## config.mk

```make
export PLATFORM = ihp-sg13g2
export DESIGN_NAME = mac_accum
export DESIGN_NICKNAME = d
export VERILOG_FILES = /design/src/rtl/mac_accum_pkg.sv /design/src/rtl/mac_sat_add.sv /design/src/rtl/mac_accum.sv
export SDC_FILE = /design/constraint.sdc
export NUM_CORES = 1
export LEC_CHECK = 0
export ABC_AREA = 1
export BUFFER_PORTS_ARGS = -buffer_cell sg13g2_buf_1
export CORE_MARGIN = 35
export CORE_UTILIZATION = 35
export DETAILED_ROUTE_END_ITERATION = 12
export MAX_ROUTING_LAYER = Metal4
export PLACE_DENSITY = 0.55
export SYNTH_ARGS = -nofsm -noshare
export SYNTH_HDL_FRONTEND = slang
export SYNTH_SLANG_ARGS = --single-unit
```

## constraint.sdc

```tcl
create_clock -name clk -period 3.15 [get_ports clk]
set_input_delay 0.63 -clock clk [delete_from_list [all_inputs] [get_ports clk]]
set_output_delay 0.63 -clock clk [all_outputs]
set_load 0.01 [all_outputs]
```

## src/rtl/mac_accum_pkg.sv

```systemverilog
// Shared types and constants for the multiply-accumulate stage.
// Holds the FSM state type, default widths and the product sign-extension helper.
package mac_pkg;

    localparam int PROD_W_DEF = 32;
    localparam int ACC_W_DEF  = 40;
    localparam int CNT_W_DEF  = 8;
    // Widest accumulator the sign-extension helper can serve.
    localparam int SEXT_W     = 64;

    typedef enum logic [1:0] {
        IDLE  = 2'd0,
        ACCUM = 2'd1,
        DONE  = 2'd2
    } state_e;

    // Sign-extend a pw-bit two's complement value (right-aligned in p) to SEXT_W bits.
    function automatic logic [SEXT_W-1:0] sext_prod(input logic [SEXT_W-1:0] p, input int pw);
        logic signed [SEXT_W-1:0] t;
        t = $signed(p << (SEXT_W - pw));
        return t >>> (SEXT_W - pw);
    endfunction

endpackage

```

## src/rtl/mac_sat_add.sv

```systemverilog
// W-bit signed adder with overflow flag.
// With MAC_ACCUM_SAT_EN defined the result clamps to the signed range on overflow.
module mac_sat_add #(
    parameter int W = 40
) (
    input  logic [W-1:0] a_i,
    input  logic [W-1:0] b_i,
    output logic [W-1:0] sum_o,
    output logic         ovf_o
);

    logic [W-1:0] raw;

    assign raw   = a_i + b_i;
    assign ovf_o = (a_i[W-1] == b_i[W-1]) && (raw[W-1] != a_i[W-1]);

`ifdef MAC_ACCUM_SAT_EN
    // Operands share a sign on overflow, so either one picks the clamp direction.
    logic [W-1:0] sat_val;
    assign sat_val = a_i[W-1] ? {1'b1, {(W-1){1'b0}}} : {1'b0, {(W-1){1'b1}}};
    assign sum_o   = ovf_o ? sat_val : raw;
`else
    assign sum_o = raw;
`endif

endmodule

```

## src/rtl/mac_accum.sv

```systemverilog
// Accumulates a programmed number of signed products and hands off the sum.
// Optional saturation on overflow is enabled by defining MAC_ACCUM_SAT_EN.
module mac_accum
    import mac_pkg::*;
#(
    parameter int PROD_W = PROD_W_DEF,
    parameter int ACC_W  = ACC_W_DEF,
    parameter int CNT_W  = CNT_W_DEF
) (
    input  logic              clk,
    input  logic              rst,
    input  logic              start_i,
    input  logic [CNT_W-1:0]  len_i,
    input  logic              p_valid_i,
    input  logic [PROD_W-1:0] p_i,
    output logic              p_ready_o,
    output logic              acc_valid_o,
    output logic [ACC_W-1:0]  acc_o,
    input  logic              acc_ready_i,
    output logic              ovf_o,
    output logic              busy_o
);

    state_e             state_q, state_d;
    logic [ACC_W-1:0]   acc_q, acc_d, sum;
    logic [CNT_W-1:0]   cnt_q, cnt_d;
    logic               ovf_q, ovf_d, add_ovf;
    logic [SEXT_W-1:0]  p_ext;

    assign p_ext = sext_prod(SEXT_W'(p_i), PROD_W);

    generate
        if (ACC_W < SEXT_W) begin : g_sink
            logic unused_p_ext;
            assign unused_p_ext = ^p_ext[SEXT_W-1:ACC_W];
        end
    endgenerate

    mac_sat_add #(.W(ACC_W)) u_add (
        .a_i   (acc_q),
        .b_i   (p_ext[ACC_W-1:0]),
        .sum_o (sum),
        .ovf_o (add_ovf)
    );

    always_comb begin
        state_d = state_q;
        acc_d   = acc_q;
        cnt_d   = cnt_q;
        ovf_d   = ovf_q;
        unique case (state_q)
            IDLE: begin
                if (start_i) begin
                    acc_d = '0;
                    ovf_d = 1'b0;
                    if (len_i != '0) begin
                        cnt_d   = len_i;
                        state_d = ACCUM;
                    end else begin
                        state_d = DONE;
                    end
                end
            end
            ACCUM: begin
                if (p_valid_i && p_ready_o) begin
                    acc_d = sum;
                    ovf_d = ovf_q | add_ovf;
                    cnt_d = cnt_q - CNT_W'(1);
                    if (cnt_q == CNT_W'(1)) state_d = DONE;
                end
            end
            DONE: begin
                if (acc_ready_i) state_d = IDLE;
            end
            default: state_d = IDLE;
        endcase
    end

    always_ff @(posedge clk or posedge rst) begin
        if (rst) begin
            state_q <= IDLE;
            acc_q   <= '0;
            cnt_q   <= '0;
            ovf_q   <= 1'b0;
        end else begin
            state_q <= state_d;
            acc_q   <= acc_d;
            cnt_q   <= cnt_d;
            ovf_q   <= ovf_d;
        end
    end

    // Every output comes straight from registered state; no input reaches an output combinationally.
    assign p_ready_o   = (state_q == ACCUM);
    assign acc_valid_o = (state_q == DONE);
    assign acc_o       = acc_q;
    assign ovf_o       = ovf_q;
    assign busy_o      = (state_q != IDLE);

endmodule
```

==> flow_summary.json, run 1 <==
{
  "status": "complete, no violations",
  "layout_commonest_cell": "inv_1",
  "drv_fanout": 0,
  "stdcell_area_um2": 8300,
  "r2r_end": "acc_o[37]$_DFFE_PP0P_",
  "vdd_drop_max_v": 0.00690,
  "nets": 808,
  "drive_gt1_share_pct": 6.66,
  "ys_ff_latch": 51,
  "hold_path.class": "reg2reg",
  "mostFrequentLayoutCells": "inv_1, buf_1, nor2_1",
  "port_buffers": 88,
  "cpPeakStageDelay_ns": 0.16,
  "grt_max_degree": 9,
  "path_clk_slew_ns": 0.03,
  "critical_path_class": "in2reg",
  "ios": 89,
  "hpwlAfterDp_mm": 15.0,
  "routed_wl_mm": 17.7,
  "die-area_um2": 46200,
  "synth_nets": 699,
  "tightest_slew_ns": 0.349,
  "cap_viol_max_count": 0,
  "drt_pass1_iterations": 4,
  "cts_resized": 0,
  "wl_metal2_mm": 8.90,
  "power.leakage_nw": 757,
  "die_h_um": 215,
  "fmaxAchievable_ghz": 0.381,
  "first_global_vias": 4257,
  "setup.worst_path.end_class": "register",
  "period_minus_slack_ns": 2.63,
  "holdPathEnd": "cnt_q[2]$_DFFE_PP0P_",
  "n_antenna_cell": 0,
  "finalSetupTns_ns": 0,
  "cp.required_ns": 3.21,
  "antenna_found_initial": 0,
  "utilization_pct": 41.1,
  "placed_cell_area_um2": 8060,
  "avgSynthCellArea_um2": 11.2,
  "finalCritPeriodShare_pct": 83.3,
  "cts_setup_buffers": 0,
  "gp_congestion": 0.668,
  "synth_top_area_share_pct": 34.0,
  "finalHoldViolCount": 0,
  "critPathSlowestCell": "o21ai_1",
  "core_area_um2": 20200,
  "critical_path_arrival_ns": 2.69,
  "grt_pass1_wl_mm": 27.0,
  "maxSlewViolCount": 0,
  "r2r_start": "acc_o[0]$_DFFE_PP0P_",
  "cts_max_path_buffers": 2,
  "rrSetupSlack_ns": 0.83,
  "yosys.area.top_type": "dfrbpq_1",
  "slew_headroom_pct": 86.1,
  "crit_fanout": 4,
  "synth-seq-area-share_pct": 34.0,
  "yosys.cell_types.count": 23,
  "htree_levels": 3,
  "clock-root-buffer": "buf_8",
  "nWellTaps": 0,
  "r2r_cells": 29,
  "cts_made_buffers": 9,
  "powerDensity_nw_per_um2": 395,
  "vias_per_cell": 5.52,
  "ys.warnings.count": 1,
  "postRouteAntennaNets": 0,
  "overflow": 0,
  "rsz0062_at_grt": "no",
  "clock_sinks": 51,
  "syn_inst": 654,
  "routed-wl-metal4_um": 253,
  "synth_area_leaders": "dfrbpq_1, o21ai_1, nor2_1",
  "cts_hold_buf": 0,
  "drc_errors": 0,
  "finClkSkew_ns": 0.00437,
  "die_x_um": 215,
  "crit_start": "p_i[0]",
  "initial_utilization_pct": 36.3,
  "wl_metal3_mm": 8.50,
  "grt_usage_pct": 7.09,
  "hold_start": "cnt_q[2]$_DFFE_PP0P_",
  "insertion_delay_ns": 0.18,
  "crit_path_start_kind": "primary input",
  "cts_tree": "built",
  "cpMostUsedCell": "nand2_2",
  "wire_per_inst_um": 23.0,
  "holdPathStages": 2,
  "setup_violations": 0,
  "vias": 4232,
  "drt_iter0_markers": 146,
  "synth_area_um2": 7340,
  "row_count": 37,
  "syn2layout_area_growth_pct": 12.9
}
-- registers in the layout, indices dropped and copies added, names as in the netlist --
signal   flops
ovf_o        1
state_q      2
cnt_q        8
acc_o       40
-- how the worst max path moves through the flow --
stage	to	slack [ns]
3_3_place_gp	acc_o[36]$_DFFE_PP0P_	0.41
6_report	acc_o[37]$_DFFE_PP0P_	0.52
3_5_place_dp	acc_o[36]$_DFFE_PP0P_	0.33
4_1_cts	acc_o[36]$_DFFE_PP0P_	0.54
5_1_grt	acc_o[36]$_DFFE_PP0P_	0.29
2_1_floorplan	acc_o[37]$_DFFE_PP0P_	0.71
-- metal layers --
metal	up-vias	global-route usage, %	share of wire, %
Metal3	50	8.91	48
Metal2	1862	11.9	50
Metal5	-	-	0
Metal1	2320	-	-
Metal4	0	0	1.4
-- metrics by stage --
stage	power (W)	hold WS [ns]	instances	setup WS, ns
final	0.00328	0.307	766	0.525
after CTS	0.00332	0.307	766	0.541
after floorplan	0.00245	0.271	654	0.710
after detailed placement	0.00291	0.296	752	0.327
after global placement	0.00290	0.282	752	0.411
after global routing	0.00356	0.321	766	0.288
-- logic make-up (layout without fill, tap and decap cells) --
group           count (synthesis)  after routing  synth area share [%]
simple gates                  286            286                  32.3
compound gates                168            168                  20.9
buf+inv                       138            250                  10.5
flops                          51             51                  34.0
xor+xnor                       11             11                  2.17
-- area by class of cell --
type / count / area (um2)
fillers: 1393 / 11900
flip-flops and latches: 51 / 2500
clock buffers: 9 / 212
clock inverters: 5 / 27.2
repair buffers: 110 / 798
inverters: 126 / 688
multi-input cells: 465 / 4070
-- report_power, final --
group	switching, W	internal [W]	total [W]
sequential	0.000146	0.00127	0.00142
combinational	0.000959	0.000502	0.00146
clock	0.000180	0.000215	0.000396
total	0.00128	0.00199	0.00328
-- cells in the mapped netlist --
library cell	number
nor2b_1	8
nand2b_2	3
dfrbpq_1	51
nor2_1	94
nand3b_1	3
a21oi_1	75
or2_1	1
nand2_2	37
nand2_1	86
xor2_1	9
nor4_1	3
nor2_2	1
buf_1	12
and2_1	6
xnor2_1	2
o21ai_1	89
nor3_1	3
nand2b_1	10
nand4_1	2
inv_2	1
a21o_1	4
inv_1	125
nand3_1	29
-- worst max-delay path: cells and delay by family --
kind | cells | cell delay, ns
compound gates | 3 | 0.37
buf+inv | 1 | 0.07
simple gates | 26 | 1.62
Power figures use the tool's default switching activity.
==> run 2: changes to the inputs <==
--- a/config.mk
+++ b/config.mk
@@ -11,7 +11,7 @@
 export CORE_UTILIZATION = 35
 export DETAILED_ROUTE_END_ITERATION = 12
 export MAX_ROUTING_LAYER = Metal4
-export PLACE_DENSITY = 0.55
+export PLACE_DENSITY = 0.57
 export SYNTH_ARGS = -nofsm -noshare
 export SYNTH_HDL_FRONTEND = slang
 export SYNTH_SLANG_ARGS = --single-unit
==> constraint.sdc (replaced) <==
create_clock -name clk -period 2.2 [get_ports clk]
set_input_delay 0.44 -clock clk [delete_from_list [all_inputs] [get_ports clk]]
set_output_delay 0.44 -clock clk [all_outputs]
set_load 0.01 [all_outputs]
==> run 2 against run 1 <==
Utilization grew 4.4 points. Clock skew grew 0.0013 ns. Die area is the same. Register-to-register slack lost 0.98 ns. Wire length grew 11%. Combinational power grew 74%. The run now ends with negative setup slack unresolved. Critical path type unchanged. Global-route usage grew 0.79 points. Largest cell class unchanged. Non-clock buffer count grew 100. Critical path depth shrank 2. Cell count grew 13%. Sequential power grew 43%.
==> flow_summary.json, run 2 (synthesis results as in run 1) <==
{
  "overflow": 0,
  "fmaxAchievable_ghz": 0.409,
  "drv_fanout": 0,
  "nets": 908,
  "antenna_found_initial": 0,
  "die-area_um2": 46200,
  "initial_utilization_pct": 36.3,
  "clock_sinks": 51,
  "r2r_end": "acc_o[6]$_DFFE_PP0P_",
  "dp.cells": 794,
  "critical_path_arrival_ns": 2.50,
  "cts_made_buffers": 9,
  "routed_wl_mm": 19.7,
  "pre_cts_slack_ns": -0.261,
  "hold_path.class": "reg2reg",
  "r2r_cells": 27,
  "cts_hold_buf": 0,
  "critPathSlowestCell": "o21ai_1",
  "cap_viol_max_count": 0,
  "die_x_um": 215,
  "grt_pass1_wl_mm": 30.2,
  "grt_usage_pct": 7.88,
  "holdPathEnd": "ovf_o$_DFFE_PP0P_",
  "wl_metal2_mm": 10.0,
  "holdPathStages": 2,
  "crit_path_start_kind": "primary input",
  "drc_errors": 0,
  "status": "finished with violations",
  "cts_tree": "built",
  "maxSlewViolCount": 0,
  "syn2layout_area_growth_pct": 25.0,
  "setup_violations": 17,
  "cpMostUsedCell": "buf_1",
  "slew_headroom_pct": 89.8,
  "first_global_vias": 4785,
  "r2r_start": "acc_o[0]$_DFFE_PP0P_",
  "die_h_um": 215,
  "setup_ws_ns": -0.244,
  "grt_max_degree": 9,
  "hold_start": "ovf_o$_DFFE_PP0P_",
  "routed-wl-metal4_um": 803,
  "nWellTaps": 0,
  "mostFrequentLayoutCells": "buf_1, inv_1, nor2_1",
  "vdd_drop_max_v": 0.00942,
  "n_antenna_cell": 0,
  "gp_congestion": 0.674,
  "hpwlAfterDp_mm": 15.4,
  "tightest_slew_ns": 0.255,
  "ios": 89,
  "violations": "negative setup slack",
  "cts_max_path_buffers": 2,
  "setup.worst_path.end_class": "register",
  "rrSetupSlack_ns": -0.15,
  "cp.required_ns": 2.26,
  "vias": 4732,
  "wl_metal3_mm": 8.88,
  "final_cells": 866,
  "clock-root-buffer": "buf_8",
  "power.leakage_nw": 710,
  "finClkSkew_ns": 0.00571,
  "layout_commonest_cell": "buf_1",
  "drt_pass1_iterations": 4,
  "core_area_um2": 20200,
  "finalCritPeriodShare_pct": 111,
  "rsz0062_at_grt": "yes",
  "period_minus_slack_ns": 2.44,
  "powerDensity_nw_per_um2": 560,
  "htree_levels": 3,
  "postRouteAntennaNets": 0,
  "path_clk_slew_ns": 0.03,
  "insertion_delay_ns": 0.18,
  "wire_per_inst_um": 22.7,
  "row_count": 37,
  "drive_gt1_share_pct": 10.3,
  "largest_register_ffs": 40,
  "drt_iter0_markers": 182,
  "vias_per_cell": 5.46,
  "crit_fanout": 3,
  "finalHoldViolCount": 0,
  "cpPeakStageDelay_ns": 0.13,
  "port_buffers": 88,
  "critical_path_class": "in2reg"
}
[run 2: cell types whose count changed in the layout (fill, tap and decap cells not counted)]
cell,delta
inv_1,-1
inv_2,+1
buf_4,+1
a21oi_1,-11
a21oi_2,+11
buf_2,+13
nand2_2,+10
buf_1,+84
nand2_1,-10
buf_8,+2
[run 2: layer usage]
metal	global-route usage, %	share of wire [%]	up-vias
Metal5	-	0	-
Metal4	0.266	4.1	0
Metal3	9.34	45	118
Metal2	13.6	51	2085
Metal1	-	-	2529
[run 2: how the worst max path moves through the flow]
stage	from	to	slack (ns)	depth (start not counted)
after floorplan	p_i[0]	acc_o[37]$_DFFE_PP0P_	-0.05	29
after global placement	p_i[0]	acc_o[38]$_DFFE_PP0P_	-0.24	30
after detailed placement	p_i[0]	acc_o[38]$_DFFE_PP0P_	-0.26	30
after CTS	p_i[0]	acc_o[34]$_DFFE_PP0P_	-0.03	29
after global routing	p_i[0]	acc_o[38]$_DFFE_PP0P_	-0.40	30
final	p_i[0]	acc_o[6]$_DFFE_PP0P_	-0.24	28
[run 2: through the flow]
| stage | total power, W | area (um2) | setup TNS [ns] | util (%) | hold WS (ns) |
|---|---|---|---|---|---|
| after global placement | 0.00426 | 8380 | -2.37 | 41.5 | 0.283 |
| after global routing | 0.00558 | 9180 | -6.37 | 45.4 | 0.333 |
| final | 0.00514 | 9180 | -2.10 | 45.4 | 0.293 |
| after detailed placement | 0.00429 | 8380 | -3.04 | 41.5 | 0.288 |
| after floorplan | 0.00351 | 7350 | -0.171 | - | 0.271 |
| after CTS | 0.00509 | 9140 | -0.114 | 45.3 | 0.297 |
[run 2: final cells by class]
type                            count  area, um2
Inverter                          126        689
Sequential cell                    51       2500
Clock buffer                        9        212
Fill cell                        1349      11000
Clock inverter                      5       27.2
Multi-Input combinational cell    465       4170
Timing Repair Buffer              210       1590
[run 2: repair_timing]
item,4_1_cts,5_1_grt
pin swaps,3,13
endpoints found under the setup margin,7,23
gates resized for setup,5,30
setup buffers,69,13
[run 2: where the power goes]
| group | total (W) | switching (W) | internal, W |
|---|---|---|---|
| clock network | 0.000568 | 0.000259 | 0.000309 |
| registers | 0.00203 | 0.000209 | 0.00182 |
| logic | 0.00254 | 0.00157 | 0.000973 |
| total | 0.00514 | 0.00204 | 0.00311 |
[run 2: worst max-delay path: cells and delay by family]
kind                   cells  cell delay [ns]
AO/OA/AOI/OAI              2             0.18
buffers and inverters     19             1.34
AND/OR/NAND/NOR            7             0.53
